## src/rtl/dram_cycle_ctrl_if.sv

```systemverilog
`default_nettype none
// ============================================================================
// Module      : dram_cycle_ctrl_if
// Description : CPU-side access bus of the DRAM cycle controller.
//               The CPU raises req with we/addr/wdata and holds them until
//               ack. The controller returns ack, rdata and busy.
// Ports       : (interface signals)
//               req    CPU -> ctrl   access request, held until ack
//               we     CPU -> ctrl   1 = write, 0 = read
//               addr   CPU -> ctrl   {row, column} word address
//               wdata  CPU -> ctrl   write data
//               ack    ctrl -> CPU   one-clock completion pulse
//               rdata  ctrl -> CPU   read data, valid from ack
//               busy   ctrl -> CPU   current machine cycle is not idle
// Revision    : 1.0 - initial release
// ============================================================================
interface dram_cycle_ctrl_if #(
   parameter int ROW_W  = 7,
   parameter int DATA_W = 16
) ();

   logic                req;
   logic                we;
   logic [2*ROW_W-1:0]  addr;
   logic [DATA_W-1:0]   wdata;
   logic                ack;
   logic [DATA_W-1:0]   rdata;
   logic                busy;

   // CPU side
   modport master (
      output req,
      output we,
      output addr,
      output wdata,
      input  ack,
      input  rdata,
      input  busy
   );

   // Controller side
   modport slave (
      input  req,
      input  we,
      input  addr,
      input  wdata,
      output ack,
      output rdata,
      output busy
   );

endinterface
`default_nettype wire

```

## src/rtl/dram_cycle_ctrl.sv

```systemverilog
`default_nettype none
// ============================================================================
// Module      : dram_cycle_ctrl
// Description : DRAM cycle controller driven by the ten-phase machine cycle
//               from clocks2. At most one DRAM cycle (CPU read, CPU write,
//               RAS-only refresh, or idle) is run per machine cycle. The
//               cycle type is chosen at the phase-1 boundary, the phase
//               strobes are gated onto the DRAM pins, the row/column address
//               is multiplexed, and reads complete with a one-clock ack.
// Ports       : xtal_in      system clock, rising edge
//               init         synchronous active-high reset
//               t_num        current phase 1..10
//               t_RASn, t_CASn, t_RAM_WRn, A_stolb   phase strobes
//               cpu          CPU access bus (slave modport)
//               dram_a       multiplexed DRAM address
//               dram_rasn, dram_casn, dram_wen       DRAM strobes, active low
//               dram_dout    write data to DRAM
//               dram_doe     write-data drive enable
//               dram_din     read data from DRAM
//               refresh_row  next row to be refreshed
// Revision    : 1.0 - initial release
// ============================================================================
module dram_cycle_ctrl #(
   parameter int ROW_W       = 7,
   parameter int DATA_W      = 16,
   parameter int REFRESH_DIV = 16
) (
   input  wire                 xtal_in,
   input  wire                 init,
   input  wire  [3:0]          t_num,
   input  wire                 t_RASn,
   input  wire                 t_CASn,
   input  wire                 t_RAM_WRn,
   input  wire                 A_stolb,
   dram_cycle_ctrl_if.slave    cpu,
   output logic [ROW_W-1:0]    dram_a,
   output logic                dram_rasn,
   output logic                dram_casn,
   output logic                dram_wen,
   output logic [DATA_W-1:0]   dram_dout,
   output logic                dram_doe,
   input  wire  [DATA_W-1:0]   dram_din,
   output logic [ROW_W-1:0]    refresh_row
);

   // ------------------------------------------------------------------------
   // Constants
   // ------------------------------------------------------------------------
   localparam int                 c_CNT_W    = (REFRESH_DIV > 2) ? $clog2(REFRESH_DIV) : 1;
   localparam logic [c_CNT_W-1:0] c_CNT_LAST = c_CNT_W'(REFRESH_DIV - 1);
   localparam logic [c_CNT_W-1:0] c_CNT_ONE  = c_CNT_W'(1);
   localparam logic [3:0]         c_PH_FIRST = 4'd1;
   localparam logic [3:0]         c_PH_LAST  = 4'd10;

   // Machine-cycle type, held from one boundary to the next
   typedef enum logic [1:0] {
      CYC_IDLE    = 2'd0,
      CYC_ACCESS  = 2'd1,
      CYC_REFRESH = 2'd2
   } cyc_t;

   // ------------------------------------------------------------------------
   // State
   // ------------------------------------------------------------------------
   cyc_t                 r_cyc_type;
   logic [c_CNT_W-1:0]   r_cyc_cnt;
   logic [ROW_W-1:0]     r_row;
   logic [ROW_W-1:0]     r_col;
   logic                 r_we;
   logic [DATA_W-1:0]    r_wdata;
   logic                 r_done;
   logic                 r_ack;
   logic                 r_busy;
   logic [DATA_W-1:0]    r_rdata;

   // ------------------------------------------------------------------------
   // Combinational
   // ------------------------------------------------------------------------
   cyc_t                 w_cyc_next;
   logic                 w_boundary;
   logic                 w_take;
   logic                 w_complete;
   logic [ROW_W-1:0]     w_row_eff;
   logic [ROW_W-1:0]     w_col_eff;
   logic                 w_we_eff;
   logic [DATA_W-1:0]    w_wdata_eff;
   logic [ROW_W-1:0]     w_a_nxt;
   logic                 w_rasn_nxt;
   logic                 w_casn_nxt;
   logic                 w_wen_nxt;
   logic                 w_doe_nxt;
   logic [DATA_W-1:0]    w_dout_nxt;

   assign w_boundary = (t_num == c_PH_FIRST);

   // ------------------------------------------------------------------------
   // Cycle-type FSM: state register
   // ------------------------------------------------------------------------
   always_ff @(posedge xtal_in) begin
      if (init) begin
         r_cyc_type <= CYC_IDLE;
      end else begin
         r_cyc_type <= w_cyc_next;
      end
   end

   // ------------------------------------------------------------------------
   // Cycle-type FSM: next-state decision. Outside a boundary the type is
   // simply held, which also covers phase jumps and stalls. A request is
   // refused while ack is still high so a held req cannot be served twice.
   // ------------------------------------------------------------------------
   always_comb begin
      w_cyc_next = r_cyc_type;
      w_take     = 1'b0;
      if (w_boundary) begin
         if (r_cyc_cnt == c_CNT_LAST) begin
            w_cyc_next = CYC_REFRESH;
         end else if (cpu.req && !r_ack) begin
            w_cyc_next = CYC_ACCESS;
            w_take     = 1'b1;
         end else begin
            w_cyc_next = CYC_IDLE;
         end
      end
   end

   // The boundary edge already carries the phase-1 strobes of the new cycle,
   // so pin logic works on the freshly decided type and the request fields
   // being latched on that same edge.
   assign w_row_eff   = w_take ? cpu.addr[2*ROW_W-1:ROW_W] : r_row;
   assign w_col_eff   = w_take ? cpu.addr[ROW_W-1:0]       : r_col;
   assign w_we_eff    = w_take ? cpu.we                    : r_we;
   assign w_wdata_eff = w_take ? cpu.wdata                 : r_wdata;

   // Completion happens once per access cycle, on the phase-10 edge.
   assign w_complete = (r_cyc_type == CYC_ACCESS) && (t_num == c_PH_LAST) && !r_done;

   // ------------------------------------------------------------------------
   // DRAM pin next values: strobes are gated by the cycle type, then
   // registered, giving the fixed one-clock lag behind the phase strobes.
   // ------------------------------------------------------------------------
   always_comb begin
      w_a_nxt    = dram_a;
      w_rasn_nxt = 1'b1;
      w_casn_nxt = 1'b1;
      w_wen_nxt  = 1'b1;
      w_doe_nxt  = 1'b0;
      w_dout_nxt = dram_dout;
      case (w_cyc_next)
         CYC_REFRESH: begin
            // RAS-only refresh: row strobe only, address from the refresh row
            w_a_nxt    = refresh_row;
            w_rasn_nxt = t_RASn;
         end
         CYC_ACCESS: begin
            w_a_nxt    = A_stolb ? w_col_eff : w_row_eff;
            w_rasn_nxt = t_RASn;
            w_casn_nxt = t_CASn;
            if (w_we_eff) begin
               w_wen_nxt  = t_RAM_WRn;
               w_doe_nxt  = 1'b1;
               w_dout_nxt = w_wdata_eff;
            end
         end
         default: begin
            // idle: strobes inactive, address held
         end
      endcase
   end

   // ------------------------------------------------------------------------
   // Datapath, counters and handshake
   // ------------------------------------------------------------------------
   always_ff @(posedge xtal_in) begin
      if (init) begin
         r_cyc_cnt   <= '0;
         refresh_row <= '0;
         r_row       <= '0;
         r_col       <= '0;
         r_we        <= 1'b0;
         r_wdata     <= '0;
         r_done      <= 1'b0;
         r_ack       <= 1'b0;
         r_busy      <= 1'b0;
         r_rdata     <= '0;
         dram_a      <= '0;
         dram_rasn   <= 1'b1;
         dram_casn   <= 1'b1;
         dram_wen    <= 1'b1;
         dram_doe    <= 1'b0;
         dram_dout   <= '0;
      end else begin
         if (w_boundary) begin
            r_cyc_cnt <= (r_cyc_cnt == c_CNT_LAST) ? '0 : r_cyc_cnt + c_CNT_ONE;
            r_done    <= 1'b0;
            // The refresh row advances when the refresh cycle that used it ends
            if (r_cyc_type == CYC_REFRESH) begin
               refresh_row <= refresh_row + 1'b1;
            end
         end

         if (w_take) begin
            r_row   <= w_row_eff;
            r_col   <= w_col_eff;
            r_we    <= w_we_eff;
            r_wdata <= w_wdata_eff;
         end

         r_ack  <= w_complete;
         r_busy <= (w_cyc_next != CYC_IDLE);

         if (w_complete) begin
            r_done <= 1'b1;
            if (!r_we) begin
               r_rdata <= dram_din;
            end
         end

         dram_a    <= w_a_nxt;
         dram_rasn <= w_rasn_nxt;
         dram_casn <= w_casn_nxt;
         dram_wen  <= w_wen_nxt;
         dram_doe  <= w_doe_nxt;
         dram_dout <= w_dout_nxt;
      end
   end

   assign cpu.ack   = r_ack;
   assign cpu.busy  = r_busy;
   assign cpu.rdata = r_rdata;

endmodule
`default_nettype wire

```

## src/flat_wrapper.sv

```systemverilog
// flat-port wrapper written by rule: the top's interface ports become plain ports
module dram_cycle_ctrl_flat 
#(
   parameter int ROW_W       = 7,
   parameter int DATA_W      = 16,
   parameter int REFRESH_DIV = 16
)
  (xtal_in, init, t_num, t_RASn, t_CASn, t_RAM_WRn, A_stolb, dram_a, dram_rasn, dram_casn, dram_wen, dram_dout, dram_doe, dram_din, refresh_row, cpu_req, cpu_we, cpu_addr, cpu_wdata, cpu_ack, cpu_rdata, cpu_busy);
  dram_cycle_ctrl_if #(.ROW_W(ROW_W), .DATA_W(DATA_W)) cpu_i ();
  input  wire xtal_in;
  input  wire init;
  input  wire  [3:0] t_num;
  input  wire t_RASn;
  input  wire t_CASn;
  input  wire t_RAM_WRn;
  input  wire A_stolb;
  output logic [ROW_W-1:0] dram_a;
  output logic dram_rasn;
  output logic dram_casn;
  output logic dram_wen;
  output logic [DATA_W-1:0] dram_dout;
  output logic dram_doe;
  input  wire  [DATA_W-1:0] dram_din;
  output logic [ROW_W-1:0] refresh_row;
  input wire logic [$bits(cpu_i.req)-1:0] cpu_req;
  input wire logic [$bits(cpu_i.we)-1:0] cpu_we;
  input wire logic [$bits(cpu_i.addr)-1:0] cpu_addr;
  input wire logic [$bits(cpu_i.wdata)-1:0] cpu_wdata;
  output wire logic [$bits(cpu_i.ack)-1:0] cpu_ack;
  output wire logic [$bits(cpu_i.rdata)-1:0] cpu_rdata;
  output wire logic [$bits(cpu_i.busy)-1:0] cpu_busy;
  assign cpu_i.req = cpu_req;
  assign cpu_i.we = cpu_we;
  assign cpu_i.addr = cpu_addr;
  assign cpu_i.wdata = cpu_wdata;
  assign cpu_ack = cpu_i.ack;
  assign cpu_rdata = cpu_i.rdata;
  assign cpu_busy = cpu_i.busy;
  dram_cycle_ctrl #(.ROW_W(ROW_W), .DATA_W(DATA_W), .REFRESH_DIV(REFRESH_DIV)) u_core (.xtal_in(xtal_in), .init(init), .t_num(t_num), .t_RASn(t_RASn), .t_CASn(t_CASn), .t_RAM_WRn(t_RAM_WRn), .A_stolb(A_stolb), .cpu(cpu_i), .dram_a(dram_a), .dram_rasn(dram_rasn), .dram_casn(dram_casn), .dram_wen(dram_wen), .dram_dout(dram_dout), .dram_doe(dram_doe), .dram_din(dram_din), .refresh_row(refresh_row));
endmodule
```

## config.mk

```make
export PLATFORM = ihp-sg13g2
export DESIGN_NAME = dram_cycle_ctrl_flat
export DESIGN_NICKNAME = d
export VERILOG_FILES = /design/src/rtl/dram_cycle_ctrl_if.sv /design/src/rtl/dram_cycle_ctrl.sv /design/src/flat_wrapper.sv
export SDC_FILE = /design/constraint.sdc
export NUM_CORES = 1
export LEC_CHECK = 0
export BUFFER_PORTS_ARGS = -buffer_cell sg13g2_buf_2
export CAP_MARGIN = 20
export CORE_MARGIN = 20
export CORE_UTILIZATION = 45
export DETAILED_ROUTE_END_ITERATION = 16
export PLACE_DENSITY = 0.78
export SYNTH_ARGS = -nofsm -noshare
export SYNTH_HDL_FRONTEND = slang
export SYNTH_SLANG_ARGS = --single-unit
export TNS_END_PERCENT = 100
```

## constraint.sdc

```tcl
create_clock -name xtal_in -period 1.4 [get_ports xtal_in]
set_input_delay 0.28 -clock xtal_in [delete_from_list [all_inputs] [get_ports xtal_in]]
set_output_delay 0.28 -clock xtal_in [all_outputs]
set_load 0.05 [all_outputs]
```

== Word level (Yosys, flattened, before mapping) ==
Cells that the tools add are included.

* $add $sub $neg: 2
* Multipliers: 0
* Div/mod/pow operators: 0
* Order comparisons: 0
* Equality and inequality tests: 7
* Shifts and indexed selects: 0
* Muxes and demuxes: 16
* Bitwise logic cells: 4
* Reduce and logical (&&, ||, !) cells: 15

{| class="wikitable"
|+ Operator list
! kind !! number
|-
| 2-to-1 mux 7 bit || 3
|-
| 2-to-1 mux 16 bit || 1
|-
| case mux 7 bit (2 select lines) || 1
|-
| == test 4 bit, second input constant || 2
|-
| 2-to-1 mux 1 bit || 8
|-
| adder 7 x 1 -> 7 bit, second input constant || 1
|-
| AND reduction 2 bit || 3
|-
| nonzero test 2 bit || 3
|-
| OR reduction 2 bit || 3
|-
| adder 4 x 1 -> 4 bit, second input constant || 1
|-
| == test 2 x 1 -> 1 bit, second input constant || 2
|-
| == test 2 bit, second input constant || 2
|-
| == test 4 x 1 -> 1 bit, second input constant || 1
|-
| 2-to-1 mux 2 bit || 2
|-
| 2-to-1 mux 4 bit || 1
|-
| NOT 1 bit || 4
|-
| logical AND 1 bit || 3
|-
| OR reduction 3 bit || 1
|-
| logical NOT 1 bit || 2
|}

* Register bits: 90
* Latch bits: 0
* Bits in writable memories: 0
* Bits in read-only memories: 0
* Input port bits: 58
* Output and inout port bits: 52
* Word-level logic and storage cells: 61
* Memories kept: 0

== Depth between registers and ports, before layout ==
Gate-level depths: netlist of run 1.

* Depth in word-level cells: 9
* Depth in mapped cells: 7
* Gate-level depth less buffers: 4

== Least setup slack after synthesis of run 1 ==
OpenSTA, ideal clock, no wires.

* Path type: flip-flop to flip-flop
* Start point: reg u_core.r_ack (netlist: u_core.cpu.ack)
* End point: reg u_core.dram_dout[10]
* Library setup time: 138 ps
* Arrival time: 985 ps
* Data required time: 1262 ps
* Path slack: 277 ps
* Cell stages (with the launch flop): 8
* Path buffers: 3
* Period minus slack after synthesis: 1123 ps
* Cell sequence: dfrbpq_1 > nor2b_1 > and4_1 > buf_4 > a22oi_1 > buf_4 > buf_8 > a221oi_1

* Longest elaborated chain between the ends: 7
* Elaborated cells between the ends (all ways): 12
* Those cells by class: eq/ne (1); mux (8); reduce/logical (3)

{| class="wikitable"
|+ Ends and longest elaborated chain
! what !! RTL line !! RTL
|-
| start, declared || dram_cycle_ctrl.sv:72 || <nowiki>logic r_ack;</nowiki>
|-
| start signal, assigned || dram_cycle_ctrl.sv:209 || <nowiki>r_ack <= w_complete;</nowiki>
|-
| logical NOT 1 bit (*) || dram_cycle_ctrl.sv:118 || <nowiki>end else if (cpu.req && !r_ack) begin</nowiki>
|-
| logical AND 1 bit (*) || dram_cycle_ctrl.sv:118 ||
|-
| 2-to-1 mux 1 bit || dram_cycle_ctrl.sv:118 ||
|-
| 2-to-1 mux 2 bit or 2-to-1 mux 1 bit (tied branches) || dram_cycle_ctrl.sv:116 || <nowiki>if (r_cyc_cnt == c_CNT_LAST) begin</nowiki>
|-
| 2-to-1 mux 2 bit or 2-to-1 mux 1 bit (tied branches) || dram_cycle_ctrl.sv:115 || <nowiki>if (w_boundary) begin</nowiki>
|-
| == test 2 x 1 -> 1 bit or 2-to-1 mux 1 bit (tied branches) || dram_cycle_ctrl.sv:149, dram_cycle_ctrl.sv:132 ||
|-
| AND reduction 2 bit (no line) || -- ||
|-
| end signal, assigned || dram_cycle_ctrl.sv:224 || <nowiki>dram_dout <= w_dout_nxt;</nowiki>
|-
| end, declared || dram_cycle_ctrl.sv:40 || <nowiki>output logic [DATA_W-1:0] dram_dout,</nowiki>
|}

Mark *: on every way between the ends. The rest lies on a longest branch, timed or not.
A chain may end at the register's enable or synchronous reset.

== Worst setup path after layout of run 1 ==
* Start point: reg u_core.r_cyc_cnt[0]
* End point: reg u_core.dram_dout[11]

* Longest elaborated chain between the ends: 5
* Elaborated cells between the ends (all ways): 9
* Those cells by class: eq/ne (2); mux (6); reduce/logical (1)

{| class="wikitable"
|+ Ends and longest elaborated chain
! what !! RTL line !! RTL
|-
| start, declared || dram_cycle_ctrl.sv:66 || <nowiki>logic [c_CNT_W-1:0] r_cyc_cnt;</nowiki>
|-
| start signal, assigned || dram_cycle_ctrl.sv:194 || <nowiki>r_cyc_cnt <= (r_cyc_cnt == c_CNT_LAST) ? '0 : r_cyc_cnt + c_CNT_ONE;</nowiki>
|-
| == test 4 bit (*) || dram_cycle_ctrl.sv:116 ||
|-
| 2-to-1 mux 2 bit or 2-to-1 mux 1 bit (tied branches) || dram_cycle_ctrl.sv:116 ||
|-
| 2-to-1 mux 2 bit or 2-to-1 mux 1 bit (tied branches) || dram_cycle_ctrl.sv:115 ||
|-
| == test 2 x 1 -> 1 bit or 2-to-1 mux 1 bit (tied branches) || dram_cycle_ctrl.sv:149, dram_cycle_ctrl.sv:132 ||
|-
| AND reduction 2 bit (no line) || -- ||
|}

Marked as above.

==> qor.txt, run 1 <==
Outcome -> finished with violations
Failing checks -> max-fanout violations
Combinational group share of total power -> 5.0%
Part of the power in the clock network -> 28.8%
Top cell types by occurrence after synthesis -> nand2_1 (98), dfrbpq_1 (90), a21oi_1 (54)
Multi-input gate area -> 3230 sq um
Critical path startpoint category -> register
Global-route total usage across every layer -> 7.739%
Core occupancy in the finished layout -> 60.05%
Number of warnings printed during yosys synthesis -> 1
Worst max-slew margin expressed relative to the limit -> 87.19%
Switching power share of the total -> 15.38%
Core Box Area -> 17270 sq um
Worst-skew pair later-pin latency -> 0.34 ns
Largest net degree at the start of global routing -> 17
Num CTS Buffers -> 17
Sw Pwr -> 814.2 uW
Initial antenna violation count -> 0
Buffer and inverter count on the worst path -> 1
Total power after layout -> 5293 uW
Largest delay share family, worst path -> simple AND/OR/NAND/NOR gates
Share of total power in sequential cells -> 66.1%
Skew final -> 0.004463 ns
Sum of overflow across all layers after global routing -> 0
Synthesized cell area -> 8194 sq um
Peak per-stage delay on the critical path -> 0.23 ns
Arrival @ worst endpoint -> 1.41 ns
Number of inserted filler cells in the final layout -> 941
Nets -> 791
IR Drop Worst-Case VDD -> 8.127 mV
# Post-CTS Setup Buffers -> 0
Maximum fanout along the worst path -> 8
Distinct cell type count after synthesis -> 32
Critical register-to-register path endpoint -> u_core.dram_dout[11]
Detailed-route via count -> 4001
Maxcap violations -> 0
Final Hold Fails -> 0
Highest-delay cell along the critical path -> dfrbpq_1
Sequential standard cell area -> 4409 sq um
Post-synth top area share -> 53.81%
Clock tree from TritonCTS -> done
Site Rows -> 34
Required arrival time at the worst endpoint -> 1.60 ns
Leakage power of the design -> 0.4769 uW
Root buffer cell -> buf_4
Critical path depth in cells -> 5
Power density of the placed cells -> 510.3 nW/um^2
Final routed wirelength across all metal layers -> 17.26 mm
Half-perimeter wire length of the detailed placement result -> 14.05 mm
Drt first-iter violations -> 197
Number of instances in the synthesized netlist -> 496
Hold Crit Class -> in -> reg
Global-route wire length before repair -> 27.09 mm
Most used flip-flop cell after synthesis -> dfrbpq_1
Max H-tree Level -> 4
Worst reg2reg path startpoint -> u_core.r_cyc_cnt[0]
Hold-critical path endpoint -> u_core.r_col[3]
Number of setup violations in the final report -> 0
Average via count per standard cell -> 5.429
Ports placed on the boundary -> 110
Die area -> 30600 sq um
CTS clock-pin slew for the worst setup and hold paths -> 0.04 ns
Via count of the first global-routing pass -> 4109
Worst-case clock buffer depth -> 2
Slew at the pin closest to its max-slew limit -> 0.3211 ns
Post-route DRC violation count -> 0
Avg Synthesized Cell Area -> 16.52 sq um
Cell with the most instances after synthesis -> nand2_1
Library cell with the largest summed area after synthesis -> dfrbpq_1
Die Ht -> 174.9 um
Critical Path, Cell by Cell -> nand4_1 > and4_1 > a22oi_1 > buf_1 > a221oi_1
Share of post-route cells with drive strength above 1 -> 19.54%
Hold Startpoint -> cpu_addr[3]
Sequential-to-total area share from yosys stat -> 53.81%
Crit path time final -> 1.209 ns
TritonRoute pass-1 iters -> 4
Antenna Violating Nets Remaining -> 0
Max frequency -> 827.2 MHz
Worst reg2reg setup slack -> 0.19 ns
Cell depth of the worst hold path -> 3
Element type at the critical path end -> register
PostCTS Resize Cnt -> 0
Top area cells in the synthesized netlist -> dfrbpq_1 (54%), nand2_1 (8.7%), a21oi_1 (6.0%), mux2_1 (3.8%), nor2_1 (2.9%)
Well-Tap Cells -> 0
Unrepaired setup endpoints after global routing -> no
Seq cells post-synth -> 90
CTS Hold Bufs -> 0
Effective utilization at floorplan -> 47.44%
Max-fanout violation count -> 1
Final max-slew violation count -> 0
Routed length per instance -> 23.42 um
Design internal power -> 4478 uW
Type of the worst setup path -> reg -> reg
Worst R2R Path Depth -> 5
Synthesis-to-layout area growth -> 26.59%
Input/output buffers -> 109
Horizontal extent of the die -> 174.9 um
Ratio of final minimum period to clock period -> 86.35%
Final antenna diode count -> 0
Final estimated routing congestion in global placement -> 0.5678
Total negative setup slack -> 0 ns
Number of clock sinks -> 90
worst max-delay path by stage:
stage                         from              endpoint  slack, ns
3_3_place_gp              t_num[1]  u_core.dram_dout[14]       0.08
3_5_place_dp              t_num[1]  u_core.dram_dout[11]       0.04
6_report       u_core.r_cyc_cnt[0]  u_core.dram_dout[11]       0.19
4_1_cts        u_core.r_cyc_cnt[0]  u_core.dram_dout[11]       0.19
2_1_floorplan       u_core.cpu.ack  u_core.dram_dout[10]       0.28
5_1_grt        u_core.r_cyc_cnt[0]  u_core.dram_dout[14]        0.1
registers in the layout (all words and copies together), names as in the netlist, 2 cells and up:
register	count
u_core.refresh_row	7
u_core.r_col	7
u_core.cpu.rdata	16
u_core.r_row	7
u_core.r_wdata	16
u_core.dram_dout	16
u_core.dram_a	7
u_core.r_cyc_type	2
u_core.r_cyc_cnt	4
final cells by class:
cell class / count / share of cell area, %
Clock inverter: 6 / 0.3149
Inverter: 34 / 1.784
Clock buffer: 17 / 3.778
Timing Repair Buffer: 169 / 14.19
Multi-Input combinational cell: 331 / 31.14
Sequential cell: 90 / 42.50
Tie cell: 90 / 6.297
stage by stage:
step	hold WS (ns)	setup slack [ns]	cells	area (sq um)
detailed placement	0.2906	0.03771	714	9948
CTS	0.09689	0.1875	737	10370
floorplan	0.2773	0.2770	585	8840
global route	0.08341	0.09840	737	10370
global placement	0.2857	0.07559	714	9948
finish	0.1122	0.1912	737	10370
worst min-delay path, stage by stage:
cell and delay (ns):
buf_2 0.06, nand2_1 0.03, a21oi_1 0.05
cell usage in the layout, fill, tap and decap left out, drive strengths merged:
master / n
o21ai: 17
and4: 4
nor2b: 17
nand2: 98
a21o: 16
nand4: 12
nor4: 1
or4: 1
and2: 5
nor3: 4
tiehi: 90
nand3: 6
nand3b: 14
a21oi: 55
a221oi: 16
buf: 186
xor2: 4
a22oi: 1
mux2: 17
or3: 2
nor2: 33
nand2b: 4
inv: 40
dfrbpq: 90
xnor2: 3
or2: 1
power groups by stage:
| stage | sequential, uW | combinational [uW] | clock [uW] |
|---|---|---|---|
| 2_1_floorplan | 3550 | 133 | 0 |
| 3_3_place_gp | 3540 | 257 | 0 |
| 3_5_place_dp | 3540 | 260 | 0 |
| 4_1_cts | 3500 | 261 | 1570 |
| 5_1_grt | 3500 | 293 | 1670 |
| 6_report | 3500 | 267 | 1520 |
cells by family (layout without fill, tap and decap cells):
family,count (synthesis),in the layout,synth area share (%)
AO/OA/AOI/OAI,105,105,13.48
AND/OR/NAND/NOR,202,202,20.93
other,1,90,0.08857
buffers and inverters,74,226,6.687
flip-flops,90,90,53.81
XOR/XNOR,7,7,1.240
multiplexers,17,17,3.764
per-layer routing:
| metal | up-vias | global-route usage, % | wire length, um |
|---|---|---|---|
| Metal1 | 2117 | - | - |
| Metal2 | 1812 | 20.53 | 9581 |
| Metal3 | 70 | 11.48 | 7303 |
| Metal4 | 2 | 0.01470 | 356 |
| Metal5 | - | 0 | 20 |
(Power assumes the default switching activity.)
==> run 2: changes to the inputs <==
Settings changed: ABC_AREA set to 1, CTS_CLUSTER_DIAMETER set to 150, PLACE_DENSITY 0.78 to 0.79.
==> run 2 against run 1 <==
  * Area after synthesis decreased by 9.5%
  * Critical path type unchanged
  * Total power decreased by 0.92%
  * Cell count down 0.14%
  * Via count fell by 8.5%
  * Non-clock buffer count increased by 22
  * The run still ends with max-fanout violations unresolved
  * Setup slack worse by 0.082 ns
  * Clock power hardly changed
  * Critical path depth grew 6
  * Combinational power fell by 13%
  * Cell area decreased by 3.7%
==> qor.txt, run 2 <==
Outcome -> finished with violations (unchanged)
Failing checks -> max-fanout violations (unchanged)
Buffer and inverter count on the worst path -> 3 (was 1)
Library cell with the largest summed area after synthesis -> dfrbpq_1 (unchanged)
Largest net degree at the start of global routing -> 17 (unchanged)
Peak per-stage delay on the critical path -> 0.19 ns (was 0.23 ns)
Critical Path, Cell by Cell -> nand2_1 > nor2_1 > inv_1 > buf_1 > buf_2 > nand3_1 > nand3_1 > nand2_1 > nor2b_1 > nor2_1 > nor2b_1 (was nand4_1 > and4_1 > a22oi_1 > buf_1 > a221oi_1)
Final max-slew violation count -> 0 (unchanged)
Via count of the first global-routing pass -> 3754 (was 4109)
Max H-tree Level -> 4 (unchanged)
Worst max-slew margin expressed relative to the limit -> 91.85% (was 87.19%)
Final antenna diode count -> 0 (unchanged)
Site Rows -> 33 (was 34)
Critical register-to-register path endpoint -> u_core.dram_a[2] (was u_core.dram_dout[11])
Die Ht -> 168.4 um (was 174.9 um)
TritonRoute pass-1 iters -> 4 (unchanged)
Post-synth top area share -> 59.47% (was 53.81%)
Clock tree from TritonCTS -> done (unchanged)
IR Drop Worst-Case VDD -> 6.475 mV (was 8.127 mV)
Maxcap violations -> 0 (unchanged)
Number of warnings printed during yosys synthesis -> 1 (unchanged)
Routed length on Metal3 -> 6.020 mm (was 7.303 mm)
Final estimated routing congestion in global placement -> 0.5409 (was 0.5678)
End point of the critical path -> u_core.dram_a[2] (was u_core.dram_dout[11])
Synthesis-to-layout area growth -> 34.73% (was 26.59%)
Share of post-route cells with drive strength above 1 -> 20.79% (was 19.54%)
Effective utilization at floorplan -> 46.37% (was 47.44%)
Slew at the pin closest to its max-slew limit -> 0.2044 ns (was 0.3211 ns)
Ratio of final minimum period to clock period -> 92.21% (was 86.35%)
Maximum fanout along the worst path -> 8 (unchanged)
Antenna Violating Nets Remaining -> 0 (unchanged)
Top cell types by occurrence after synthesis -> dfrbpq_1 (90), nor2_1 (63), nand2_1 (47) (was nand2_1 (98), dfrbpq_1 (90), a21oi_1 (54))
Sum of overflow across all layers after global routing -> 0 (unchanged)
Hold Crit Class -> in -> reg (unchanged)
Unrepaired setup endpoints after global routing -> no (unchanged)
Distinct cell type count after synthesis -> 25 (was 32)
Die area -> 28340 sq um (was 30600 sq um)
Smallest setup slack after layout -> 0.1090 ns (was 0.1912 ns)
Worst-case clock buffer depth -> 2 (unchanged)
Final routed wirelength across all metal layers -> 15.21 mm (was 17.26 mm)
Critical path depth in cells -> 11 (was 5)
Most common cell after layout, fill and taps aside -> buf_2 (unchanged)
Skew final -> 0.005772 ns (was 0.004463 ns)
Global-route total usage across every layer -> 7.366% (was 7.739%)
Routed length per instance -> 20.67 um (was 23.42 um)
Horizontal extent of the die -> 168.4 um (was 174.9 um)
Worst-skew pair later-pin latency -> 0.33 ns (was 0.34 ns)
Max-fanout violation count -> 1 (unchanged)
Largest delay share family, worst path -> simple AND/OR/NAND/NOR gates (unchanged)
Root buffer cell -> buf_4 (unchanged)
Number of instances in the synthesized netlist -> 456 (was 496)
Number of setup violations in the final report -> 0 (unchanged)
Worst reg2reg path startpoint -> u_core.r_cyc_cnt[0] (unchanged)
Initial antenna violation count -> 0 (unchanged)
Critical path startpoint category -> register (unchanged)
Leading cell types in the layout, fill and taps excluded -> buf_2 (124), dfrbpq_1 (90), tiehi (90), nor2_1 (63), buf_1 (61) (was buf_2 (122), nand2_1 (98), dfrbpq_1 (90), tiehi (90), a21oi_1 (54))
Global Route Metal4 Usage -> 0% (was 0.01470%)
Top area cells in the synthesized netlist -> dfrbpq_1 (59%), nor2_1 (6.2%), nand2_1 (4.6%), a21oi_1 (4.5%), nand3_1 (4.5%) (was dfrbpq_1 (54%), nand2_1 (8.7%), a21oi_1 (6.0%), mux2_1 (3.8%), nor2_1 (2.9%))
Worst reg2reg setup slack -> 0.11 ns (was 0.19 ns)
Avg Synthesized Cell Area -> 16.26 sq um (was 16.52 sq um)
Global-route Metal2 utilization -> 20.30% (was 20.53%)
Detailed-route via count -> 3659 (was 4001)
Start point of the critical path -> u_core.r_cyc_cnt[0] (unchanged)
Metal4 routed wirelength -> 307 um (was 356 um)
PostCTS Resize Cnt -> 0 (unchanged)
Crit path time final -> 1.291 ns (was 1.209 ns)
Worst R2R Path Depth -> 11 (was 5)
Arrival @ worst endpoint -> 1.50 ns (was 1.41 ns)
Input/output buffers -> 109 (unchanged)
Cell with the most instances after synthesis -> dfrbpq_1 (was nand2_1)
CTS Hold Bufs -> 0 (unchanged)
Metal3 global-route usage -> 10.39% (was 11.48%)
Metal2 Wirelength -> 8.887 mm (was 9.581 mm)
Core Box Area -> 15990 sq um (was 17270 sq um)
Element type at the critical path end -> register (unchanged)
Type of the worst setup path -> reg -> reg (unchanged)
Ports placed on the boundary -> 110 (unchanged)
CTS clock-pin slew for the worst setup and hold paths -> 0.04 ns (about the same)
Num CTS Buffers -> 17 (unchanged)
Well-Tap Cells -> 0 (unchanged)
Max frequency -> 774.6 MHz (was 827.2 MHz)
Power density of the placed cells -> 525.1 nW/um^2 (was 510.3 nW/um^2)
Drt first-iter violations -> 150 (was 197)
Seq cells post-synth -> 90 (unchanged)
Required arrival time at the worst endpoint -> 1.61 ns (was 1.60 ns)
Sequential-to-total area share from yosys stat -> 59.47% (was 53.81%)
Final Hold Fails -> 0 (unchanged)
Pre-CTS setup slack -> -0.1107 ns (was 0.03771 ns)
Most used flip-flop cell after synthesis -> dfrbpq_1 (unchanged)
# Post-CTS Setup Buffers -> 0 (unchanged)
Number of inserted filler cells in the final layout -> 876 (was 941)
Synthesized cell area -> 7414 sq um (was 8194 sq um)
Half-perimeter wire length of the detailed placement result -> 12.55 mm (was 14.05 mm)
Total power after layout -> 5245 uW (was 5293 uW)
Number of clock sinks -> 90 (unchanged)
Average via count per standard cell -> 4.971 (was 5.429)
Leakage power of the design -> 0.4212 uW (was 0.4769 uW)
Global-route wire length before repair -> 23.87 mm (was 27.09 mm)
Total negative setup slack -> 0 ns (unchanged)
Nets -> 790 (was 791)
Post-route DRC violation count -> 0 (unchanged)
Highest-delay cell along the critical path -> dfrbpq_1 (unchanged)
Gr busiest metal -> Metal2 (unchanged)
run 2: metal layers:
layer / up-vias / part of all wire, %
Metal1: 2017 / -
Metal2: 1585 / 58
Metal3: 57 / 40
Metal4: 0 / 2.0
Metal5: - / 0
run 2: worst min path at each step:
| stage | from | depth (start not counted) | slack (ns) | endpoint |
|---|---|---|---|---|
| 6_report | t_RAM_WRn | 2 | 0.11 | u_core.dram_wen |
| 5_1_grt | t_RAM_WRn | 2 | 0.08 | u_core.dram_wen |
| 4_1_cts | t_RAM_WRn | 2 | 0.1 | u_core.dram_wen |
| 3_5_place_dp | u_core.cpu.rdata[11] | 2 | 0.28 | u_core.cpu.rdata[11] |
| 3_3_place_gp | u_core.cpu.rdata[11] | 2 | 0.28 | u_core.cpu.rdata[11] |
| 2_1_floorplan | u_core.r_col[0] | 2 | 0.28 | u_core.r_col[0] |
run 2: final cells by class:
class / count / area [sq um] / share of cell area (%)
tie cells: 90 / 653.2 / 6.540
multi-input cells: 305 / 2604 / 26.07
inverters: 37 / 206.8 / 2.071
repair buffers: 191 / 1691 / 16.93
clock inverters: 6 / 32.66 / 0.3270
flip-flops and latches: 90 / 4409 / 44.14
clock buffers: 17 / 391.9 / 3.924
run 2: report_power, final:
part / total [uW] / switching, uW / internal (uW)
sequential: 3500 / 5.31 / 3490
combinational: 232 / 131 / 100
clock: 1510 / 639 / 873
total: 5240 / 776 / 4470
run 2: cell families after synthesis:
kind of cell / synth area share (%)
simple gates: 25.84
xor+xnor: 0.3916
flops: 59.47
buf+inv: 5.311
other cells: 0.09790
compound gates: 8.884
run 2: metrics by stage:
stage,util [%],cell area (sq um),std cells,hold slack [ns]
floorplan,-,8060,545,0.2814
global placement,59.81,9562,713,0.2755
detailed placement,59.81,9562,713,0.2772
CTS,62.47,9986,736,0.09704
global route,62.48,9988,736,0.08069
finish,62.48,9988,736,0.1146
run 2: worst register-to-register path, stage delays in order, from the launching register on:
cell	delay (ns)
dfrbpq_1	0.19
nand2_1	0.05
nor2_1	0.06
inv_1	0.06
buf_1	0.17
buf_2	0.17
nand3_1	0.14
nand3_1	0.07
nand2_1	0.06
nor2b_1	0.10
nor2_1	0.06
nor2b_1	0.05
==> run 3: changes to the inputs <==
Settings changed: RECOVER_POWER set to 50.
==> run 3 against run 2 <==
  * The run still ends with max-fanout violations unresolved
  * Utilization is 0.68 points lower
  * Cell count stayed put
  * Total power hardly changed
  * First-iteration DRC count is 16% higher
  * Global-route usage stayed put
  * Die area stayed put
  * Count of clock-buffer cells in the layout stayed put
  * Register-to-register slack hardly changed
  * Routed wire length is 0.28% lower
  * Sequential cell count stayed put
  * Sequential share of layout area is 0.49 points higher
  * Critical path type unchanged
==> qor.txt, run 3 (same netlist as run 2, synthesis figures left out) <==
Outcome -> finished with violations (unchanged)
Failing checks -> max-fanout violations (unchanged)
Initial antenna violation count -> 0 (unchanged)
Pre-CTS setup slack -> -0.1107 ns (unchanged)
Maximum fanout along the worst path -> 8 (unchanged)
Largest delay share family, worst path -> simple AND/OR/NAND/NOR gates (unchanged)
Routed length per instance -> 20.61 um (was 20.67 um)
Nets -> 790 (unchanged)
Final antenna diode count -> 0 (unchanged)
# Post-CTS Setup Buffers -> 0 (unchanged)
Number of setup violations in the final report -> 0 (unchanged)
Critical path startpoint category -> register (unchanged)
Required arrival time at the worst endpoint -> 1.61 ns (about the same)
PostCTS Resize Cnt -> 0 (unchanged)
Critical path depth in cells -> 11 (unchanged)
Arrival @ worst endpoint -> 1.51 ns (was 1.50 ns)
Max frequency -> 771.8 MHz (was 774.6 MHz)
CTS clock-pin slew for the worst setup and hold paths -> 0.04 ns (about the same)
Ports placed on the boundary -> 110 (unchanged)
Post-route DRC violation count -> 0 (unchanged)
Cell depth of the worst hold path -> 2 (unchanged)
Worst max-slew margin expressed relative to the limit -> 90.10% (was 91.85%)
Site Rows -> 33 (unchanged)
Total negative setup slack -> 0 ns (unchanged)
Die Ht -> 168.4 um (unchanged)
Element type at the critical path end -> register (unchanged)
Core Box Area -> 15990 sq um (unchanged)
Crit path time final -> 1.296 ns (was 1.291 ns)
Final cell count without fillers -> 736 (unchanged)
Leading cell types in the layout, fill and taps excluded -> buf_1 (116), dfrbpq_1 (90), tiehi (90), buf_2 (70), nor2_1 (63) (was buf_2 (124), dfrbpq_1 (90), tiehi (90), nor2_1 (63), buf_1 (61))
Effective utilization at floorplan -> 46.37% (unchanged)
Most common cell after layout, fill and taps aside -> buf_1 (was buf_2)
Type of the worst setup path -> reg -> reg (unchanged)
Input/output buffers -> 109 (unchanged)
Die area -> 28340 sq um (unchanged)
Global-route wire length before repair -> 23.87 mm (unchanged)
Final routed wirelength across all metal layers -> 15.17 mm (was 15.21 mm)
Global-route total usage across every layer -> 7.366% (unchanged)
Sum of overflow across all layers after global routing -> 0 (unchanged)
Ratio of final minimum period to clock period -> 92.54% (was 92.21%)
Drt first-iter violations -> 174 (was 150)
Horizontal extent of the die -> 168.4 um (unchanged)
Final Hold Fails -> 0 (unchanged)
Antenna Violating Nets Remaining -> 0 (unchanged)
Metal4 routed wirelength -> 293 um (was 307 um)
Highest-delay cell along the critical path -> dfrbpq_1 (unchanged)
Share of post-route cells with drive strength above 1 -> 13.18% (was 20.79%)
Worst R2R Path Depth -> 11 (unchanged)
Well-Tap Cells -> 0 (unchanged)
Detailed-route via count -> 3643 (was 3659)
IR Drop Worst-Case VDD -> 6.465 mV (was 6.475 mV)
Critical Path, Cell by Cell -> nand2_1 > nor2_1 > inv_1 > buf_1 > buf_2 > nand3_1 > nand3_1 > nand2_1 > nor2b_1 > nor2_1 > nor2b_1 (unchanged)
Peak per-stage delay on the critical path -> 0.19 ns (about the same)
Max-fanout violation count -> 1 (unchanged)
Half-perimeter wire length of the detailed placement result -> 12.55 mm (unchanged)
Num CTS Buffers -> 17 (unchanged)
Worst hold margin -> 0.1143 ns (was 0.1146 ns)
Skew final -> 0.005268 ns (was 0.005772 ns)
TritonRoute pass-1 iters -> 4 (unchanged)
Leakage power of the design -> 0.4188 uW (was 0.4212 uW)
Worst-skew pair later-pin latency -> 0.33 ns (about the same)
CTS Hold Bufs -> 0 (unchanged)
Uppermost layer routed -> Metal4 (unchanged)
Max H-tree Level -> 4 (unchanged)
Final max-slew violation count -> 0 (unchanged)
Number of cells after detailed placement -> 713 (unchanged)
Number of clock sinks -> 90 (unchanged)
Buffer and inverter count on the worst path -> 3 (unchanged)
Smallest setup slack after layout -> 0.1044 ns (was 0.1090 ns)
Slew at the pin closest to its max-slew limit -> 0.2481 ns (was 0.2044 ns)
Synthesis-to-layout area growth -> 33.26% (was 34.73%)
Hold Crit Class -> in -> reg (unchanged)
Worst-case clock buffer depth -> 2 (unchanged)
Clock tree from TritonCTS -> done (unchanged)
Unrepaired setup endpoints after global routing -> no (unchanged)
Via count of the first global-routing pass -> 3754 (unchanged)
Maxcap violations -> 0 (unchanged)
Average via count per standard cell -> 4.950 (was 4.971)
Largest net degree at the start of global routing -> 17 (unchanged)
Power density of the placed cells -> 530.5 nW/um^2 (was 525.1 nW/um^2)
Routed length on Metal3 -> 5.996 mm (was 6.020 mm)
Final estimated routing congestion in global placement -> 0.5409 (unchanged)
Root buffer cell -> buf_4 (unchanged)
Metal2 Wirelength -> 8.882 mm (was 8.887 mm)
[run 3: path summary, 6_finish.rpt]
kind / start / to / slack (ns)
setup / recovery: u_core.r_cyc_cnt[0] / u_core.dram_a[2] / 0.10
hold / removal: t_RAM_WRn / u_core.dram_wen / 0.11
setup reg to reg: u_core.r_cyc_cnt[0] / u_core.dram_a[2] / 0.10
hold reg to reg: u_core.cpu.rdata[11] / u_core.cpu.rdata[11] / 0.29
[run 3: layout make-up]
class | instances | area [sq um]
flip-flops and latches | 90 | 4409
inverters | 37 | 206.8
clock buffers | 17 | 391.9
clock inverters | 6 | 32.66
tie cells | 90 | 653.2
repair buffers | 191 | 1586
multi-input cells | 305 | 2600
fillers | 909 | 6107
[run 3: worst reg2reg max path, stage by stage, from the launching register on]
cell,delay [ns]
dfrbpq_1,0.19
nand2_1,0.05
nor2_1,0.06
inv_1,0.06
buf_1,0.18
buf_2,0.17
nand3_1,0.14
nand3_1,0.07
nand2_1,0.06
nor2b_1,0.10
nor2_1,0.06
nor2b_1,0.05
[run 3: power breakdown]
group | internal, uW | switching [uW]
Clock | 873 | 638
Combinational | 98.2 | 131
Sequential | 3490 | 5.15
Total | 4470 | 775
[run 3: layer usage]
layer	global-route usage, %	vias up
Metal2	20.30	1571
Metal4	0	0
Metal3	10.39	56
Metal5	0	-
Metal1	-	2016
[run 3: per-stage QoR]
| stage | total power [uW] | util (%) | cell area [sq um] |
|---|---|---|---|
| detailed placement | 3765 | 59.81 | 9562 |
| global placement | 3761 | 59.81 | 9562 |
| global route | 5406 | 61.80 | 9879 |
| floorplan | 3659 | - | 8060 |
| CTS | 5282 | 62.47 | 9986 |
| finish | 5241 | 61.80 | 9879 |
